==> src/rtl/alu_arbiter.sv <==
// Round-robin arbiter sharing one combinational alu between two requesters.
// Optional grant statistics counters are enabled with `define ALU_ARB_STATS_EN.
module alu_arbiter #(
  parameter int unsigned WIDTH = 4,
  parameter int unsigned SELW  = 3,
  parameter int unsigned CNTW  = 8
) (
  input  logic             clk,
  input  logic             rst_n,
  input  logic             req_valid0,
  input  logic [WIDTH-1:0] req_a0,
  input  logic [WIDTH-1:0] req_b0,
  input  logic [SELW-1:0]  req_sel0,
  output logic             req_ready0,
  input  logic             req_valid1,
  input  logic [WIDTH-1:0] req_a1,
  input  logic [WIDTH-1:0] req_b1,
  input  logic [SELW-1:0]  req_sel1,
  output logic             req_ready1,
  output logic             rsp_valid,
  output logic [WIDTH-1:0] rsp_data,
  output logic             rsp_id,
  input  logic             rsp_ready,
  output logic [WIDTH-1:0] alu_a,
  output logic [WIDTH-1:0] alu_b,
  output logic [SELW-1:0]  alu_sel,
  input  logic [WIDTH-1:0] alu_result,
  output logic             busy,
  output logic [CNTW-1:0]  grant_cnt0,
  output logic [CNTW-1:0]  grant_cnt1
);

  typedef enum logic [1:0] {
    IDLE = 2'd0,
    EXEC = 2'd1,
    RESP = 2'd2
  } state_e;

  state_e           state_q, state_d;
  logic             rr_q, rr_d;
  logic [WIDTH-1:0] a_q, a_d;
  logic [WIDTH-1:0] b_q, b_d;
  logic [SELW-1:0]  sel_q, sel_d;
  logic             id_q, id_d;
  logic [WIDTH-1:0] data_q, data_d;
  logic             rsp_valid_q, rsp_valid_d;
  logic             busy_q, busy_d;
  logic             grant0_c, grant1_c;

  // Winner: sole valid requester, or the rr pointer when both are valid.
  always_comb begin
    grant0_c = (state_q == IDLE) && req_valid0 && (!req_valid1 || !rr_q);
    grant1_c = (state_q == IDLE) && req_valid1 && (!req_valid0 ||  rr_q);
  end

  assign req_ready0 = grant0_c;
  assign req_ready1 = grant1_c;

  always_ff @(posedge clk or negedge rst_n) begin
    if (!rst_n) begin
      state_q     <= IDLE;
      rr_q        <= 1'b0;
      a_q         <= '0;
      b_q         <= '0;
      sel_q       <= '0;
      id_q        <= 1'b0;
      data_q      <= '0;
      rsp_valid_q <= 1'b0;
      busy_q      <= 1'b0;
    end else begin
      state_q     <= state_d;
      rr_q        <= rr_d;
      a_q         <= a_d;
      b_q         <= b_d;
      sel_q       <= sel_d;
      id_q        <= id_d;
      data_q      <= data_d;
      rsp_valid_q <= rsp_valid_d;
      busy_q      <= busy_d;
    end
  end

  always_comb begin
    state_d     = state_q;
    rr_d        = rr_q;
    a_d         = a_q;
    b_d         = b_q;
    sel_d       = sel_q;
    id_d        = id_q;
    data_d      = data_q;
    rsp_valid_d = rsp_valid_q;
    case (state_q)
      IDLE: begin
        if (grant0_c) begin
          a_d     = req_a0;
          b_d     = req_b0;
          sel_d   = req_sel0;
          id_d    = 1'b0;
          rr_d    = 1'b1;
          state_d = EXEC;
        end else if (grant1_c) begin
          a_d     = req_a1;
          b_d     = req_b1;
          sel_d   = req_sel1;
          id_d    = 1'b1;
          rr_d    = 1'b0;
          state_d = EXEC;
        end
      end
      EXEC: begin
        data_d      = alu_result;
        rsp_valid_d = 1'b1;
        state_d     = RESP;
      end
      RESP: begin
        // No bypass: the next request is only considered back in IDLE.
        if (rsp_ready) begin
          rsp_valid_d = 1'b0;
          state_d     = IDLE;
        end
      end
      default: begin
        rsp_valid_d = 1'b0;
        state_d     = IDLE;
      end
    endcase
    busy_d = (state_d != IDLE);
  end

  assign alu_a     = a_q;
  assign alu_b     = b_q;
  assign alu_sel   = sel_q;
  assign rsp_valid = rsp_valid_q;
  assign rsp_data  = data_q;
  assign rsp_id    = id_q;
  assign busy      = busy_q;

`ifdef ALU_ARB_STATS_EN
  logic [CNTW-1:0] cnt0_q, cnt0_d;
  logic [CNTW-1:0] cnt1_q, cnt1_d;

  // Saturating per-requester grant counters; cleared only by reset.
  always_comb begin
    cnt0_d = cnt0_q;
    cnt1_d = cnt1_q;
    if (grant0_c && (cnt0_q != {CNTW{1'b1}})) cnt0_d = cnt0_q + CNTW'(1);
    if (grant1_c && (cnt1_q != {CNTW{1'b1}})) cnt1_d = cnt1_q + CNTW'(1);
  end

  always_ff @(posedge clk or negedge rst_n) begin
    if (!rst_n) begin
      cnt0_q <= '0;
      cnt1_q <= '0;
    end else begin
      cnt0_q <= cnt0_d;
      cnt1_q <= cnt1_d;
    end
  end

  assign grant_cnt0 = cnt0_q;
  assign grant_cnt1 = cnt1_q;
`else
  assign grant_cnt0 = '0;
  assign grant_cnt1 = '0;
`endif

endmodule

==> config.mk <==
export PLATFORM = asap7
export DESIGN_NAME = alu_arbiter
export DESIGN_NICKNAME = d
export VERILOG_FILES = /design/src/rtl/alu_arbiter.sv
export SDC_FILE = /design/constraint.sdc
export NUM_CORES = 1
export LEC_CHECK = 0
export ABC_AREA = 0
export BUFFER_PORTS_ARGS = -buffer_cell BUFx2_ASAP7_75t_R
export CAP_MARGIN = 20
export CELL_PAD_IN_SITES_DETAIL_PLACEMENT = 0
export CELL_PAD_IN_SITES_GLOBAL_PLACEMENT = 2
export CORE_ASPECT_RATIO = 0.75
export CORE_MARGIN = 1
export CORE_UTILIZATION = 29
export CORNER = BC
export CTS_CLUSTER_DIAMETER = 50
export DETAILED_ROUTE_END_ITERATION = 6
export GPL_TIMING_DRIVEN = 0
export PLACE_DENSITY_LB_ADDON = 0.1
export SLEW_MARGIN = 20
export SYNTH_ARGS = -nofsm -noshare
export SYNTH_HDL_FRONTEND = slang
export SYNTH_SLANG_ARGS = --single-unit
==> constraint.sdc <==
# times in ps, capacitances in fF
create_clock -name clk -period 344 [get_ports clk]
set_input_delay 34.4 -clock clk [delete_from_list [all_inputs] [get_ports clk]]
set_output_delay 34.4 -clock clk [all_outputs]
set_load 1 [all_outputs]
# --- Word-level counts from Yosys, hierarchy flattened ---
# Cells that the tools add are included.
totals:
  reg_bits: 21
  out_inout_bits: 36
  wordCells: 43
op_classes:
  n_eq_ne: 3
  muxes: 16
  bitwise: 1
  n_reduce_logical: 14
ops:
  columns: ["cell", "count"]
  rows:
  - ["$mux 4", 4]
  - ["$mux 2", 3]
  - ["$mux 3", 2]
  - ["$pmux 2 s3", 1]
  - ["$mux 1", 5]
  - ["$logic_and 1x1->1", 4]
  - ["$reduce_and 2->1", 2]
  - ["$reduce_bool 2->1", 2]
  - ["$logic_not 1->1", 3]
  - ["$pmux 1 s3", 1]
  - ["$eq 2x1->1 const B", 1]
  - ["$eq 2x2->1 const B", 1]
  - ["$logic_not 2->1", 1]
  - ["$logic_or 1x1->1", 2]
  - ["$ne 2x2->1 const B", 1]
  - ["$not 1->1", 1]

# --- Longest topological paths before layout ---
# Gate-level depths: netlist of the first run.
depth:
  word_depth: 7
  depth_mapped: 6
  depth_no_buf: 4

# --- Least setup slack after synthesis of the first run ---
# Ideal clock, no wire load.
synth_timing:
  kind: "register to register"
  start: "register state_q[1]"
  end: "register a_q[3] (netlist: alu_a[3])"
  setup_ps: 14.8
  t_arrival_ps: 150.7
  slack_ps: 178.5
  path_stages_with_launch: 7
  period_less_slack_ps: 165.5
  cell_sequence: "DFFASRHQNx1 -> AND2x4 -> OAI21x1 -> BUFx2 -> BUFx2 -> NAND2x1 -> OA211x2"
synth_between:
  elab_chain_cells: 5
  word_cells_on_any_way: 8
synth_lines:
  columns: ["item", "line_no", "source"]
  rows:
  - ["start, declared", "39", "state_e state_q, state_d;"]
  - ["start signal, assigned", "71", "state_q <= state_d;"]
  - ["$logic_not 2->1 *", "52, 53, 92", null]
  - ["$logic_and 1x1->1 (on tied branches) (2 in a row)", "52, 53", null]
  - ["$reduce_bool 2->1 (no line)", null, null]
  - ["$reduce_and 2->1 (no line)", null, null]
  - ["end signal, assigned", "63", "a_q <= '0;"]
  - ["end signal, assigned", "73", "a_q <= a_d;"]
  - ["end, declared", "41", "logic [WIDTH-1:0] a_q, a_d;"]
# Mark *: on every way between the ends. The rest lies on a longest branch, timed or not.
# A chain may end at the register's enable or synchronous reset.

# --- Worst setup path in the final report of the first run ---
layout_timing:
  start: "register state_q[1]"
  end: "output req_ready0"
layout_between:
  elab_chain_cells: 3
layout_lines:
  columns: ["item", "line_no", "source"]
  rows:
  - ["$logic_not 2->1", "52", "grant0_c = (state_q == IDLE) && req_valid0 && (!req_valid1 || !rr_q);"]
  - ["$logic_and 1x1->1 (2 in a row)", "52", null]
  - ["end, declared", "14", "output logic req_ready0,"]
# Every way passes these cells.

==> results summary, run 1 <==
The floorplan step defined a die boundary enclosing about 90 um^2. The commonest cells after synthesis are 22 x INVx1, 21 x DFFASRHQNx1, 20 x BUFx2. The standard cell core area came out at 53.3 um^2. Once the floorplan was initialized, standard cells occupied 30.4% of the core. The area taken by multi-input logic gates is roughly 5.5 um^2. The cell area that synthesis handed to floorplanning was about 16 um^2. Of the cells placed in the final design, the portion with a size suffix greater than 1 is a little under half.

Global routing finished with a remaining overflow of 0. The number of hold violations in the final report is 0. The peak ir drop on the vdd network is just over 5000 uV. The worst setup path is launched from a flip-flop. The final non-filler cell total came out at 257.

The CTS buffer count is 3. The async set or reset register ratio after synthesis came out at 100%. For this design, the sink count on the clock tree is 21.

The post-route setup TNS is 0 ps. The number of iterations in the first detailed-routing pass came out at 3. The hold slack is between 3 and 4 ps. The pin count of the biggest net entering global routing is 22. The number of global-route vias before repair is roughly 1,300. The post-cts hold buffer count came out at 0.

The global-route wire length before repair is approximately 580 um. The die width is roughly 11 um. The number of antenna diodes in the final layout is 0. The design draws around 520 uW. The average size of a mapped cell is about 0.13 um^2. Summed over all cells, the static leakage comes to between 0.01 and 0.015 uW.

Counting distinct cell types in the post-synthesis netlist gives 20. The final clock skew came out at 2.83 ps. Setup repair after global routing left no endpoint under its margin. The vertical extent of the die came out at around 8.5 um. In this run the clock root is driven by a BUFx2. Counting every instance in the synthesized netlist gives 122. The CTS H-tree depth is 1. The main flop type after synthesis is DFFASRHQNx1.

The signal arrival time at the worst endpoint came out at ~170 ps. Synthesis inferred 21 register bits. The final critical delay including setup and external delays is between 200 and 250 ps.

The final layout net count is between 200 and 250. Buffers placed on the I/O ports in this run total 50. For the pin with the worst max-slew slack, the measured transition is 71.2 ps. At the worst endpoint, the required time is between 300 and 400 ps.

DFFASRHQNx1 takes more of the synthesized area than any other cell. The max capacitance violation total came out at 0. In the final layout, flip-flops and latches occupy ~8 um^2. The post-cts sizing count came out at 0. The worst setup path is captured at a primary output. The final critical path takes up 60.9% of the cycle.

Setup violations remaining at the end of the flow were counted as 0. The detailed-route DRC error count is 0. Derived from the worst setup path, the maximum achievable clock frequency is ~4800 MHz. The source-to-sink clock delay at the later pin of the worst-skew pair is 35 ps. The number of buffers inserted to repair setup after CTS came out at 0. The global placer's final weighted congestion is 0.500.

The count of fill cells added during filler insertion is about 300. The aggregate routed wire length came out at between 300 and 400 um. The per-cell routed wire length is 1.46 um.

In this run the tightest slew margin relative to its limit is around 78%. The worst min-delay path category is in -> async. The overall via count from detail_route came out at ~1,300. The relative area change from synthesis to final layout came out at 43.1%. The floorplan row count came out at 23. The iteration-0 DRC count of the detailed router is 32.

The number of placed instances, taps included, is 253. The HPWL after detailed placement is 299 um. 67 I/O pins were placed. The post-route antenna net violation count came out at 0. The count of yosys warnings during synthesis is 1. The largest driver fanout on the critical path is 10. The global-route usage over all layers is between 5 and 6%. Sorting the synthesized cells by area gives the leading types as DFFASRHQNx1 49%, BUFx2 9.0%, OA211x2 6.5%, INVx1 5.9%, NAND2x1 4.9%. The via density per instance is around 5.1. Sequential elements use 49.2% of the synthesized area.

The TritonCTS clock tree is done. Dividing total power by cell area gives a power density of between 20,000 and 25,000 mW/mm^2. The clock passes through at most 2 buffers. After clock tree synthesis, the clock-pin slew on the worst setup and hold paths is roughly 28 ps. The most common cell in the synthesized netlist is INVx1. By startpoint and endpoint, the worst setup path is classified as reg -> out.

The share of Yosys cell area claimed by the top area cell type came out at roughly half. The run finished with clean final reports. The final number of max-transition violations came out at 0.
[final timing paths]
check	from	slack, ps	depth (start not counted)	to
setup / recovery	state_q[1]$_DFF_PN0_	135	4	req_ready0
hold / removal	rst_n	3	1	rsp_data[0]$_DFFE_PN0P_
setup reg to reg	state_q[1]$_DFF_PN0_	163	6	alu_b[2]$_DFFE_PN0P_
hold reg to reg	rr_q$_DFFE_PN0P_	44	1	rr_q$_DFFE_PN0P_
max in group asynchronous	rst_n	323	1	alu_b[2]$_DFFE_PN0P_
min in group clk	alu_result[2]	9	2	rsp_data[2]$_DFFE_PN0P_
[cells by family after synthesis]
| group | count (synthesis) | share of synthesized area, % |
|---|---|---|
| DFF | 21 | 49.2 |
| buffers and inverters | 44 | 16.2 |
| and+or+nand+nor | 34 | 18.7 |
| AOI/OAI and AO/OA | 21 | 15.3 |
| other | 2 | 0.541 |
[power breakdown]
group	leakage, uW	switching, uW	internal, uW	total [uW]
Sequential	0.00249	29.6	162	191
Combinational	0.00830	121	147	268
Clock	0.000359	29.5	31.6	61.1
Total	0.0111	180	341	520
[stage by stage]
| step | area [um^2] | setup WS [ps] | util [%] |
|---|---|---|---|
| 3_5_place_dp | 22.7 | 166 | 42.6 |
| 5_1_grt | 23.2 | 128 | 43.4 |
| 2_1_floorplan | 17.7 | 178 | - |
| 3_3_place_gp | 22.7 | 168 | 42.6 |
| 4_1_cts | 23.2 | 133 | 43.4 |
| 6_report | 23.2 | 135 | 43.4 |
[per-layer routing]
layer | up-vias | part of all wire, % | global-route usage, % | wire, um
M6 | 0 | 0 | 0 | 0
M1 | 509 | - | - | -
M3 | 104 | 40 | 8.97 | 151
M2 | 656 | 39 | 11.1 | 145
M7 | - | 0 | 0 | 0
M5 | 0 | 7.7 | 2.37 | 29
M4 | 35 | 13 | 3.33 | 49
[flip-flops by register name (all words and copies together), names as in the netlist]
register and cells:
alu_a 4, rsp_id 1, alu_b 4, rsp_valid 1, alu_sel 3, rr_q 1
busy 1, state_q 2, rsp_data 4
[layout make-up]
cell class | instances | share of cell area, %
inverters | 23 | 4.41
well taps | 46 | 5.79
clock buffers | 4 | 1.95
repair buffers | 50 | 15.7
flip-flops and latches | 21 | 34.4
tie cells | 37 | 6.99
plain buffers | 21 | 6.93
multi-input cells | 55 | 23.8
[worst max-delay path, stage by stage (launching register included)]
cell and delay (ps):
DFFASRHQNx1 53, AND2x4 20, OA211x2 32, BUFx6f 18, BUFx2 15
[cells in the final DEF (no fill, tap or decap)]
cell and instances:
AND2x2 1, AND2x4 1, AND3x1 1, AO21x1 6
AO222x2 3, AOI21x1 1, BUFx12 1, BUFx2 73
BUFx6f 1, DFFASRHQNx1 21, INVx1 22, INVx2 1
NAND2x1 9, NOR2x1 5, OA211x2 9, OA22x2 1
OAI21x1 1, OR2x2 9, OR3x1 8, TIEHIx1 21
TIELOx1 16
Note: power is estimated with default switching activity, not from simulation.
==> run 2, diff against run 1 <==
--- a/config.mk
+++ b/config.mk
@@ -12,7 +12,7 @@
 export CELL_PAD_IN_SITES_GLOBAL_PLACEMENT = 2
 export CORE_ASPECT_RATIO = 0.75
 export CORE_MARGIN = 1
-export CORE_UTILIZATION = 29
+export CORE_UTILIZATION = 27
 export CORNER = BC
 export CTS_CLUSTER_DIAMETER = 50
 export DETAILED_ROUTE_END_ITERATION = 6
==> constraint.sdc (replaced) <==
# times in ps, capacitances in fF
create_clock -name clk -period 204 [get_ports clk]
set_input_delay 20.4 -clock clk [delete_from_list [all_inputs] [get_ports clk]]
set_output_delay 20.4 -clock clk [all_outputs]
set_load 1 [all_outputs]
==> run 2 against run 1 <==
Effect of this change:
- count of clock-buffer cells in the layout did not move
- largest power group unchanged
- total power increased by 71%
- routed wire length up 1.1%
- clock skew about the same
- critical endpoint unchanged
- largest cell class unchanged
==> results summary, run 2 (synthesis gave the netlist of run 1 again) <==
The flow ran to the end, and the final reports show no timing, DRC or antenna violations. The pin count of the biggest net entering global routing is 22 (unchanged). The iteration-0 DRC count of the detailed router is 30 (-6.3%). The final number of max-transition violations is 0 (unchanged). The final critical delay including setup and external delays is 194 ps.

The final clock skew is 2.84 ps (+0.00551 ps). The start of the worst register-to-register path is state_q[1]$_DFF_PN0_. The number of global-route vias before repair came to 1,350 (+4.4%). The number of hold violations in the final report was 0 (unchanged). The relative area change from synthesis to final layout came out at 48.9%. The final non-filler cell total came to 271 (+5.4%).

The HPWL after detailed placement came to 300 um (+0.27%). The CTS buffer count came out at 3 (unchanged). The overall via count from detail_route is 1,360 (+4.3%).

The standard cell core area is 57.7 um^2 (+8.3%). The post-cts sizing count came out at 0 (unchanged). The via density per instance came to 5.02 (-1.1%).

The detailed-route DRC error count came to 0 (unchanged). The fraction of final layout cells sized beyond drive strength 1 is 50.2% (+2.8 points). The top achievable clock speed is 5170 MHz.

The endpoint class of the critical path is a primary output. The critical path in this run is classified as reg -> out. Setup repair after global routing left no endpoint under its margin. The total congestion overflow came out at 0 (unchanged).

The overall die area came out at 95.2 um^2 (+5.8%). The area taken by multi-input logic gates came to 5.51 um^2 (unchanged). The per-cell routed wire length came out at 1.40 um (-4.2%). The leakage power total is 0.0117 uW (+5.0%).

The critical path goes through AND2x4 > OA211x2 > BUFx6f > BUFx2. The measured slew at the worst slew-check pin is 70.9 ps (-0.253 ps). The cell total after placement was 255 (+0.79%). The library cells used most frequently in the layout, excluding fill and tap cells, are 84 x BUFx2, 22 x INVx1, 21 x DFFASRHQNx1, 21 x TIEHIx1, 16 x TIELOx1.

The library cell used most frequently in the layout, excluding fill and tap cells, is BUFx2. The worst setup path is launched from a flip-flop. The post-route setup TNS came to 0 ps (unchanged). The final standard cell area without fillers is 24.1 um^2 (+4.1%). The floorplan row count is 24 (+4.3%). The count of fill cells added during filler insertion is 334 (+8.8%). The normalized max-slew margin came to 77.8% (+0.079 points).

The source-to-sink clock delay at the later pin of the worst-skew pair came to 35 ps (about the same). The total clock sinks is 21 (unchanged). The area taken by flip-flops and latches is 7.96 um^2 (unchanged). The root buffer cell chosen for the clock tree is BUFx2.

The global-route wire length before repair came to 627 um (+8.3%). The max capacitance violation total is 0 (unchanged). The vertical extent of the die came out at 8.70 um (+2.8%). The signal arrival time at the worst endpoint was 173 ps (-2 ps). The number of ports placed on the die boundary is 67 (unchanged).

The effective utilization at floorplan came out at 28.0% (-2.3 points). The library cell contributing the largest single delay on the critical path is DFFASRHQNx1. The post-route antenna net violation count came out at 0 (unchanged). The core occupancy in the finished layout is 41.7% (-1.7 points). The data required time of the critical path is 184 ps (-126 ps). The share of the cycle needed by the critical path after routing came out at a little over nine tenths. The largest driver fanout on the critical path is 10 (unchanged). The buffer depth of the longest clock path is 2 (unchanged). The CTS clock-pin slew for the worst setup and hold paths is 27 ps (about the same). The global placer's final weighted congestion is 0.513 (+2.6%). The count of endpoints failing setup in the final report is 0 (unchanged). The final layout net count was 255 (+4.9%). The biggest cell delay along the critical path came to 51 ps (-2 ps). The power density relative to cell area came out at 36,800 mW/mm^2 (+64%). The number of iterations in the first detailed-routing pass is 2 (-1).

In this run the worst hold path is classified as in -> async. The number of buffers inserted by port buffering is 50 (unchanged). The aggregate routed wire length is 380 um (+1.1%).

The instance area at placement is 22.8 um^2 (+0.26%). The global-route usage over all layers came out at 5.09% (-0.11 points). The CTS H-tree depth came out at 1 (unchanged). The TritonCTS clock tree is done. The die width is 10.9 um (+2.9%). The peak ir drop on the vdd network is 7430 uV (+47%). In this run the worst setup path begins at state_q[1]$_DFF_PN0_. The count of antenna diodes in the layout is 0 (unchanged).
## run 2: worst max-delay path: cells and delay by family (launching register included)
family / cells / cell delay, ps
buffers and inverters: 2 / 33
DFF: 1 / 51
AOI/OAI and AO/OA: 1 / 32
and+or+nand+nor: 1 / 19
## run 2: layout make-up
| cell class | count | area share (%) |
|---|---|---|
| plain buffers | 21 | 6.65 |
| clock buffers | 4 | 1.88 |
| inverters | 23 | 4.23 |
| multi-input cells | 55 | 22.9 |
| flip-flops and latches | 21 | 33.0 |
| well taps | 48 | 5.81 |
| tie cells | 37 | 6.72 |
| repair buffers | 62 | 18.8 |
## run 2: power by group
part	leakage (uW)	switching (uW)	internal, uW	total, uW
clock network	0.000359	49.6	53.3	103
logic	0.00886	206	256	462
registers	0.00249	49.5	273	322
## run 2: layer usage
layer	share of wire (%)	GRT usage (%)	up-vias	routed length, um
M1	-	-	533	-
M2	40	11.2	691	152
M3	40	8.64	102	153
M4	11	3.05	34	43
M5	7.9	2.26	0	30
M6	0	0	0	0
M7	0	0	-	0
## run 2: path summary, 6_finish.rpt
path                       depth (start not counted)                endpoint  slack [ps]
min in group clk                                   3    state_q[1]$_DFF_PN0_           2
hold reg to reg                                    1        rr_q$_DFFE_PN0P_          43
setup reg to reg                                   6  alu_sel[2]$_DFFE_PN0P_          24
setup / recovery                                   4              req_ready0          10
hold / removal                                     2    state_q[1]$_DFF_PN0_           1
max in group asynchronous                          2    alu_b[1]$_DFFE_PN0P_         186
## run 2: per-stage QoR
step                      power [uW]  hold slack (ps)  setup WS (ps)
after CTS                        890           0.0739           5.54
final                            888             1.18           10.5
after floorplan                  654             3.50           38.5
after global placement           781             32.4           26.8
after detailed placement         784             32.6           25.8
after global routing             927             1.66           3.96
## run 2: what timing repair did
item,4_1_cts,5_1_grt
endpoints found under the hold margin,28,3
setup buffers,0,1
endpoints found under the setup margin,0,1
hold buffers,8,3
